==> config.mk <==
export PLATFORM = ihp-sg13g2
export DESIGN_NAME = stopwatch_lap_timer
export DESIGN_NICKNAME = d
export VERILOG_FILES = /design/src/rtl/stopwatch_lap_timer.sv
export SDC_FILE = /design/constraint.sdc
export NUM_CORES = 1
export LEC_CHECK = 0
export BUFFER_PORTS_ARGS = -buffer_cell sg13g2_buf_2
export CAP_MARGIN = 30
export CELL_PAD_IN_SITES_DETAIL_PLACEMENT = 0
export CELL_PAD_IN_SITES_GLOBAL_PLACEMENT = 2
export CORE_UTILIZATION = 41
export CTS_BUF_LIST = sg13g2_buf_8 sg13g2_buf_16
export DETAILED_ROUTE_END_ITERATION = 10
export PLACE_DENSITY = 0.93
export SYNTH_ARGS = -nofsm -noshare
export SYNTH_HDL_FRONTEND = slang
export SYNTH_SLANG_ARGS = --single-unit
==> constraint.sdc <==
create_clock -name clk -period 1.8 [get_ports clk]
set_input_delay 0.36 -clock clk [delete_from_list [all_inputs] [get_ports clk]]
set_output_delay 0.36 -clock clk [all_outputs]
set_load 0.005 [all_outputs]
==> src/rtl/stopwatch_lap_timer.sv <==
// BCD hh:mm:ss stopwatch/countdown timer with tick prescaler, preset load and a lap FIFO.
// Digit carries and borrows ripple through all six digits within a single tick.
module stopwatch_lap_timer #(
    parameter int CLK_DIV   = 50_000_000,
    parameter int HR_MOD    = 24,
    parameter int LAP_DEPTH = 4
) (
    input  logic                           clk,
    input  logic                           rst_n,
    input  logic                           clear,
    input  logic                           start_stop,
    input  logic                           mode,
    input  logic                           load,
    input  logic [23:0]                    preset,
    input  logic                           lap,
    input  logic                           lap_ready,
    output logic [23:0]                    time_bcd,
    output logic                           running,
    output logic                           done,
    output logic [23:0]                    lap_data,
    output logic                           lap_valid,
    output logic [$clog2(LAP_DEPTH+1)-1:0] lap_count,
    output logic                           lap_ovf
);

    localparam int PW = (CLK_DIV > 1) ? $clog2(CLK_DIV) : 1;
    localparam int AW = $clog2(LAP_DEPTH);
    localparam logic [PW-1:0] PRESC_LAST = PW'(CLK_DIV - 1);
    localparam logic [7:0] HR_LAST = {4'((HR_MOD - 1) / 10), 4'((HR_MOD - 1) % 10)};
    localparam logic [7:0] MS_LAST = 8'h59;

    // Two-digit BCD step; bit 8 of the result is the carry/borrow into the next pair.
    function automatic logic [8:0] bcd_inc(input logic [7:0] v, input logic [7:0] last);
        if (v == last)          return {1'b1, 8'h00};
        else if (v[3:0] == 4'd9) return {1'b0, v[7:4] + 4'd1, 4'd0};
        else                    return {1'b0, v[7:4], v[3:0] + 4'd1};
    endfunction

    function automatic logic [8:0] bcd_dec(input logic [7:0] v, input logic [7:0] last);
        if (v == 8'h00)          return {1'b1, last};
        else if (v[3:0] == 4'd0) return {1'b0, v[7:4] - 4'd1, 4'd9};
        else                     return {1'b0, v[7:4], v[3:0] - 4'd1};
    endfunction

    function automatic logic [AW-1:0] ptr_inc(input logic [AW-1:0] p);
        return (p == AW'(LAP_DEPTH - 1)) ? '0 : p + 1'b1;
    endfunction

    logic [PW-1:0] presc;
    logic          mode_r;
    logic          tick;
    logic [8:0]    sec_up, min_up, hr_up, sec_dn, min_dn, hr_dn;
    logic [23:0]   time_up, time_dn;

    assign tick = running && (presc == PRESC_LAST);

    always_comb begin
        sec_up  = bcd_inc(time_bcd[7:0], MS_LAST);
        min_up  = sec_up[8] ? bcd_inc(time_bcd[15:8], MS_LAST) : {1'b0, time_bcd[15:8]};
        hr_up   = min_up[8] ? bcd_inc(time_bcd[23:16], HR_LAST) : {1'b0, time_bcd[23:16]};
        sec_dn  = bcd_dec(time_bcd[7:0], MS_LAST);
        min_dn  = sec_dn[8] ? bcd_dec(time_bcd[15:8], MS_LAST) : {1'b0, time_bcd[15:8]};
        hr_dn   = min_dn[8] ? bcd_dec(time_bcd[23:16], HR_LAST) : {1'b0, time_bcd[23:16]};
        time_up = {hr_up[7:0], min_up[7:0], sec_up[7:0]};
        time_dn = {hr_dn[7:0], min_dn[7:0], sec_dn[7:0]};
    end

    always_ff @(posedge clk or negedge rst_n) begin
        if (!rst_n) begin
            time_bcd <= '0;
            running  <= 1'b0;
            done     <= 1'b0;
            presc    <= '0;
            mode_r   <= 1'b0;
        end else begin
            done <= 1'b0;
            if (clear) begin
                time_bcd <= '0;
                presc    <= '0;
                running  <= 1'b0;
            end else if (load && !running) begin
                time_bcd <= preset;
                presc    <= '0;
            end else begin
                if (running)
                    presc <= tick ? '0 : presc + 1'b1;
                if (tick) begin
                    if (mode_r) begin
                        time_bcd <= time_dn;
                        if (time_dn == 24'h0) done <= 1'b1;
                    end else begin
                        time_bcd <= time_up;
                        if (hr_up[8]) done <= 1'b1;
                    end
                end
                // A tick that lands on zero in down mode stops the count on the same edge.
                if (start_stop) begin
                    if (running) begin
                        running <= 1'b0;
                    end else if (!(mode && time_bcd == 24'h0)) begin
                        running <= 1'b1;
                        mode_r  <= mode;
                    end
                end else if (tick && mode_r && time_dn == 24'h0) begin
                    running <= 1'b0;
                end
            end
        end
    end

    logic [23:0]   lap_mem [LAP_DEPTH];
    logic [AW-1:0] rd_ptr, wr_ptr;
    logic          full, do_pop, do_push;

    assign lap_valid = (lap_count != '0);
    assign full      = (lap_count == ($clog2(LAP_DEPTH+1))'(LAP_DEPTH));
    assign do_pop    = lap_valid && lap_ready && !clear;
    assign do_push   = lap && !clear && (!full || do_pop);
    assign lap_data  = lap_valid ? lap_mem[rd_ptr] : '0;

    always_ff @(posedge clk) begin
        if (do_push) lap_mem[wr_ptr] <= time_bcd;
    end

    always_ff @(posedge clk or negedge rst_n) begin
        if (!rst_n) begin
            rd_ptr    <= '0;
            wr_ptr    <= '0;
            lap_count <= '0;
            lap_ovf   <= 1'b0;
        end else if (clear) begin
            rd_ptr    <= '0;
            wr_ptr    <= '0;
            lap_count <= '0;
            lap_ovf   <= 1'b0;
        end else begin
            if (do_push) wr_ptr <= ptr_inc(wr_ptr);
            if (do_pop)  rd_ptr <= ptr_inc(rd_ptr);
            if (do_push && !do_pop)
                lap_count <= lap_count + 1'b1;
            else if (do_pop && !do_push)
                lap_count <= lap_count - 1'b1;
            if (lap && full && !do_pop)
                lap_ovf <= 1'b1;
        end
    end

endmodule
==> impl_results.md, run 1 <==
* Largest net degree at the start of global routing at 17
* Leading cell type in the layout, fill and taps excluded: dfrbpq_1
* Routed vias at 7397
* Root buffer cell: buf_8
* Detailed placer's ending HPWL at 27360 um
* Total Die Area at 55400 um2
* Vias per inst at 6.133
* Avg Inst Size Synth at 17.72 um2
* Avg WL per Cell at 29.35 um
* Proportion of layout cells with a drive suffix above 1 at 14.43%
* Setup TNS at 0 ns
* First-iteration detailed-routing DRC count at 340
* Start point of the worst hold path: lap_ready
* Number of warnings reported in the yosys synthesis log at 1
* Startpoint-to-endpoint class of the critical path: flop to output pin
* Most used cells in the layout excluding fill and tap cells: dfrbpq_1, buf_1, buf_2
* Pwr dens at 553.3 nW/um2
* Vertical die dimension at 235.4 um
* Worst rel slew slack at 84.66%
* Outcome: finished with violations
* Layout Utilization at 50.26%
* Setup crit end kind: output pin
* Floorplan die width at 235.4 um
* Number of cells produced by synthesis at 929
* Clock tree from TritonCTS: done
* Post-synth design cell area at 16460 um2
* Setup crit start kind: flop
* Number of max-fanout violations in the final report at 1
* Lkg Pwr at 1336 nW
* Layout net count at 1237
* Hold violation total from the final report at 0
* Final GP Congestion at 0.4791
* Skew-Pair Late Insertion Delay at 0.38 ns
* Maximum fanout count along the critical path at 6
* Total length of routed Metal3 wires at 15790 um
* Via count of the first global-routing pass at 7708
* Number of buffers added by the clock tree synthesis step at 49
* Biggest area consumer among synthesized cells: dfrbpq_1
* Flip-flop cell with the highest count after synthesis: dfrbpq_1
* Area growth syn-to-layout at 19.83%
* Detailed-routed wire length on Metal4 at 745 um
* Count of inserted tapcells at 0
* Sum of overflow across all layers after global routing at 0
* Beginning of the critical path: rd_ptr[0]
* Antenna cell count at 0
* Initial antenna violation count at 0
* Kind of path behind the tightest hold check: primary input to flop
* Count of cell types in the netlist at 36
* Metal2 layer wirelength in the final routing at 18870 um
* Total GRT Usage at 8.430%
* Finish-stage setup viols at 0
* Clock edge transition at the registers on the reported setup and hold paths at 0.03 ns
* I/O Pins at 87
* Core box area at 39250 um2
* Final period util at 91.04%
* Number of clock sinks at 157
* Maximum level of the CTS H-tree at 5
* Violated checks: max-fanout violations
* Minimum period implied by the final worst setup slack at 1.639 ns
* Leading post-synthesis cells by cell area: dfrbpq_1, mux2_1, mux4_1
* Worst clock skew on the final layout at 0.008583 ns
* Synthesized flop and latch total at 157
* Proportion of netlist area held by the largest area contributor at 46.72%
* Final wirelength at 35400 um
* Slew @ Worst Pin at 0.3847 ns
* Required time of the worst setup path at 1.44 ns
* Buffer depth of the longest clock path at 3
* Post-detailed-route count of antenna-violating nets at 0
* Wire length of the first global-routing pass at 53730 um
* Slew Limit Fails at 0
* Reg-to-reg critical path startpoint: presc[19]
* Number of hold buffers added after CTS at 0
* Largest voltage drop on the vdd net at 8.440 mV
* First-pass detailed-route iteration total at 4
* Post-detailed-route DRC marker count at 0
* Max-cap violations at 0
* Unrepaired setup endpoints after global routing: false
* Starting utilization of the core area at 41.94%
* Endpoint arrival time on the critical path at 1.28 ns
* Count of buffers from port buffering at 86
* Max frequency at 610.3 MHz
* Sequential fraction of the synthesis area at 46.72%
* Number of standard-cell rows in the floorplan at 52
## repair_timing
item                                    4_1_cts  5_1_grt
resized for setup                             2        3
setup buffers                                 0        2
pin swaps                                     0        1
cloned                                        0        0
endpoints found under the setup margin        8       21
## per-stage QoR
stage | instance area, um2 | setup WS [ns] | hold WS [ns] | instances | total power [mW]
4_1_cts | 19700 | 0.01765 | 0.1366 | 1204 | 10.96
2_1_floorplan | 17150 | 0.2622 | 0.2622 | 1024 | 6.620
3_3_place_gp | 18170 | 0.1311 | 0.2709 | 1152 | 7.065
6_report | 19730 | 0.1614 | 0.1646 | 1206 | 10.91
3_5_place_dp | 18170 | 0.1081 | 0.2779 | 1152 | 7.093
5_1_grt | 19730 | 0.03940 | 0.1451 | 1206 | 11.30
## synth_stat cells (all sizes together), types with 9 or more instances
master / count
and3: 9
a22oi: 9
a221oi: 14
nand2b: 20
and2: 37
nor2: 60
mux4: 24
or3: 9
nor4: 25
inv: 24
a21oi: 33
nand3: 31
a21o: 16
buf: 91
nand4: 15
nand2: 76
o21ai: 95
nor2b: 16
mux2: 84
xor2: 16
nor3: 28
xnor2: 14
dfrbpq: 157
or2: 13
## state kept, by name, indices dropped and copies added, names as in the netlist
register / count
done: 1
lap_count: 3
lap_mem: 96
lap_ovf: 1
mode_r: 1
presc: 26
rd_ptr: 2
running: 1
time_bcd: 24
wr_ptr: 2
## final cells by class
type	instances	area [um2]
Fill cell	2233	19520
Clock inverter	3	16.33
Sequential cell	157	7695
Clock buffer	49	1504
Inverter	24	130.6
Tie cell	96	696.7
Timing Repair Buffer	221	1883
Multi-Input combinational cell	656	7800
## critical path, stage by stage (launching register included)
cell,delay [ns]
dfrbpq_2,0.26
buf_2,0.20
mux4_1,0.28
and2_1,0.09
buf_2,0.07
## report_power, final
group / internal (mW) / total, mW / switching (mW)
clock: 2.64 / 3.86 / 1.22
sequential: 5.42 / 5.63 / 0.214
combinational: 0.714 / 1.43 / 0.711
total: 8.77 / 10.9 / 2.14
## final timing paths
kind,to,slack (ns),cells after the start
setup / recovery,lap_data[3],0.16,4
hold / removal,lap_count[2],0.16,2
setup reg to reg,time_bcd[21],0.18,7
hold reg to reg,lap_mem[3][22],0.28,2
max in group asynchronous,time_bcd[14],1.09,3
min in group asynchronous,rd_ptr[0],0.26,1
## cells by family (layout without fill, tap and decap cells)
| family | Yosys count | count (layout) | share of synthesized area (%) |
|---|---|---|---|
| DFF | 157 | 157 | 46.72 |
| and+or+nand+nor | 351 | 351 | 19.70 |
| buffers and inverters | 115 | 297 | 5.864 |
| AOI/OAI and AO/OA | 167 | 167 | 10.22 |
| muxes | 108 | 108 | 14.81 |
| other | 1 | 96 | 0.04409 |
| xor gates and xnor gates | 30 | 30 | 2.645 |
## per-layer routing
metal | share of wire, % | track usage (%)
Metal4 | 2.1 | 0
Metal5 | 0 | 0
Metal3 | 45 | 13.75
Metal2 | 53 | 20.63
(Power assumes the default switching activity.)
==> run 2: changes to the inputs <==
==> constraint.sdc (replaced) <==
create_clock -name clk -period 1.6 [get_ports clk]
set_input_delay 0.32 -clock clk [delete_from_list [all_inputs] [get_ports clk]]
set_output_delay 0.32 -clock clk [all_outputs]
set_load 0.1 [all_outputs]
==> impl_results.md, run 2 (synthesis results as in run 1) <==
* Outcome: finished with violations
* Violated checks: max-fanout violations
* Core box area at 39250 um2 (unchanged)
* Worst clock skew on the final layout at 0.02175 ns (+0.01317 ns)
* Total GRT Usage at 8.871% (+0.44 points)
* Endpoint arrival time on the critical path at 1.24 ns (-0.04 ns)
* Root buffer cell: buf_8
* Pwr dens at 616.9 nW/um2 (+11%)
* R2R Path End: time_bcd[20]
* Lkg Pwr at 1295 nW (-3.1%)
* Biggest registers after layout: lap_mem x96, presc x26, time_bcd x24
* Hold violation total from the final report at 0 (unchanged)
* Startpoint-to-endpoint class of the critical path: flop to output pin
* Final wirelength at 37230 um (+5.1%)
* Vias per inst at 6.232 (+1.6%)
* R2R Setup Slk at 0.11 ns (-0.07 ns)
* Number of buffers added by the clock tree synthesis step at 49 (unchanged)
* Maximum level of the CTS H-tree at 5 (unchanged)
* Final period util at 97.71%
* Buffer depth of the longest clock path at 3 (unchanged)
* Flip-flop count of the largest register after layout at 96 (unchanged)
* Wire length of the first global-routing pass at 56580 um (+5.3%)
* Count of inserted tapcells at 0 (unchanged)
* Avg WL per Cell at 30.09 um (+2.5%)
* Cell count after placement at 1166 (+1.2%)
* Worst-case hold path end point: mode_r
* Slew Limit Fails at 0 (unchanged)
* Setup crit start kind: flop
* I/O Pins at 87 (unchanged)
* Clock tree from TritonCTS: done
* Largest net degree at the start of global routing at 17 (unchanged)
* Count of buffers from port buffering at 86 (unchanged)
* Layout net count at 1263 (+2.1%)
* Max-cap violations at 0 (unchanged)
* Total Die Area at 55400 um2 (unchanged)
* Final instance count without filler cells at 1237 (+2.6%)
* Required time of the worst setup path at 1.28 ns (-0.16 ns)
* Minimum period implied by the final worst setup slack at 1.563 ns
* Worst rel slew slack at 86.27% (+1.6 points)
* Number of clock sinks at 157 (unchanged)
* First-pass detailed-route iteration total at 5 (+1)
* Clock edge transition at the registers on the reported setup and hold paths at 0.03 ns (about the same)
* Starting utilization of the core area at 41.94% (unchanged)
* Post-detailed-route DRC marker count at 0 (unchanged)
* Maximum fanout count along the critical path at 8 (+2)
* Max frequency at 639.6 MHz
* Reg-to-reg critical path startpoint: presc[22]
* Vertical die dimension at 235.4 um (unchanged)
* First-iteration detailed-routing DRC count at 434 (+28%)
* Slew @ Worst Pin at 0.3443 ns (-0.04044 ns)
* Via count of the first global-routing pass at 7881 (+2.2%)
* Proportion of layout cells with a drive suffix above 1 at 18.76% (+4.3 points)
* Initial antenna violation count at 0 (unchanged)
* Post-detailed-route count of antenna-violating nets at 0 (unchanged)
* Antenna cell count at 0 (unchanged)
* Pwr Total at 13.05 mW (+20%)
* Final GP Congestion at 0.4799 (+0.17%)
* Most used cells in the layout excluding fill and tap cells: dfrbpq_1, buf_1, tiehi
* Sum of overflow across all layers after global routing at 0 (unchanged)
* Top reg by flops: lap_mem
* Leading cell type in the layout, fill and taps excluded: dfrbpq_1
* Kind of path behind the tightest hold check: primary input to flop
* Worst hold path cell count at 3 (+1)
* Setup crit end kind: output pin
* Skew-Pair Late Insertion Delay at 0.38 ns (about the same)
* Number of hold buffers added after CTS at 0 (unchanged)
* Filler instances at 2117 (-5.2%)
* Number of standard-cell rows in the floorplan at 52 (unchanged)
* Finish-stage setup viols at 0 (unchanged)
* Floorplan die width at 235.4 um (unchanged)
* Routed vias at 7709 (+4.2%)
* Start point of the worst hold path: mode
* Number of max-fanout violations in the final report at 1 (unchanged)
* Setup TNS at 0 ns (unchanged)
* Unrepaired setup endpoints after global routing: true
* Largest voltage drop on the vdd net at 17.20 mV (+100%)
* Detailed placer's ending HPWL at 28560 um (+4.4%)
* Depth of the worst register-to-register path at 8 (+1)
* Area growth syn-to-layout at 28.49%
[run 2: cell count changes in the layout (fill, tap and decap cells not counted), sizes merged]
| cell | previous run | this run |
|---|---|---|
| inv | 27 | 32 |
| buf | 270 | 296 |
[run 2: layer usage]
metal | vias up | wire length [um] | GRT usage (%)
Metal5 | - | 58 | 0
Metal4 | 6 | 1056 | 0
Metal3 | 186 | 16100 | 13.96
Metal2 | 3583 | 20020 | 22.34
Metal1 | 3934 | - | -
[run 2: worst max-delay path by stage]
stage                   start  cells past startpoint  slack, ns              to
finish              rd_ptr[0]                      5       0.04     lap_data[3]
global route        rd_ptr[0]                      5      -0.02    lap_data[14]
CTS                 rd_ptr[0]                      5     -0.006    lap_data[19]
floorplan           rd_ptr[0]                      4       0.01    lap_data[16]
global placement    lap_ready                     10       0.06  lap_mem[2][18]
detailed placement  lap_ready                     10       0.03  lap_mem[2][22]
[run 2: final cells by class]
| type | count | area [um2] | share of cell area (%) |
|---|---|---|---|
| Timing Repair Buffer | 247 | 3190 | 15.08 |
| Multi-Input combinational cell | 656 | 7862 | 37.17 |
| Inverter | 24 | 130.6 | 0.6176 |
| Clock inverter | 8 | 43.55 | 0.2059 |
| Clock buffer | 49 | 1504 | 7.111 |
| Sequential cell | 157 | 7726 | 36.52 |
| Tie cell | 96 | 696.7 | 3.294 |
[run 2: report_power, final]
part / switching [mW] / internal (mW)
clock network: 1.39 / 2.98
registers: 0.264 / 6.11
logic: 1.28 / 1.02
[run 2: through the flow]
stage | utilization, % | area (um2) | hold slack, ns | setup WS [ns]
6_report | 53.89 | 21150 | 0.1419 | 0.03658
5_1_grt | 53.89 | 21150 | 0.1267 | -0.02073
4_1_cts | 53.29 | 20910 | 0.1251 | -0.006011
3_5_place_dp | 49.05 | 19250 | 0.2770 | 0.03224
3_3_place_gp | 49.05 | 19250 | 0.2729 | 0.06150
2_1_floorplan | - | 17210 | 0.2622 | 0.01095
[run 2: timing repair]
action / in CTS / in global routing
setup endpoints to repair: 25 / 29
setup buffers: 3 / 11
pin swaps: 1 / 11
gates resized for setup: 15 / 25
[run 2: critical path, cell delays in order (launching register included)]
cell      delay, ns
dfrbpq_2       0.23
buf_16         0.11
buf_1          0.09
mux4_1         0.25
and2_2         0.11
buf_16         0.09
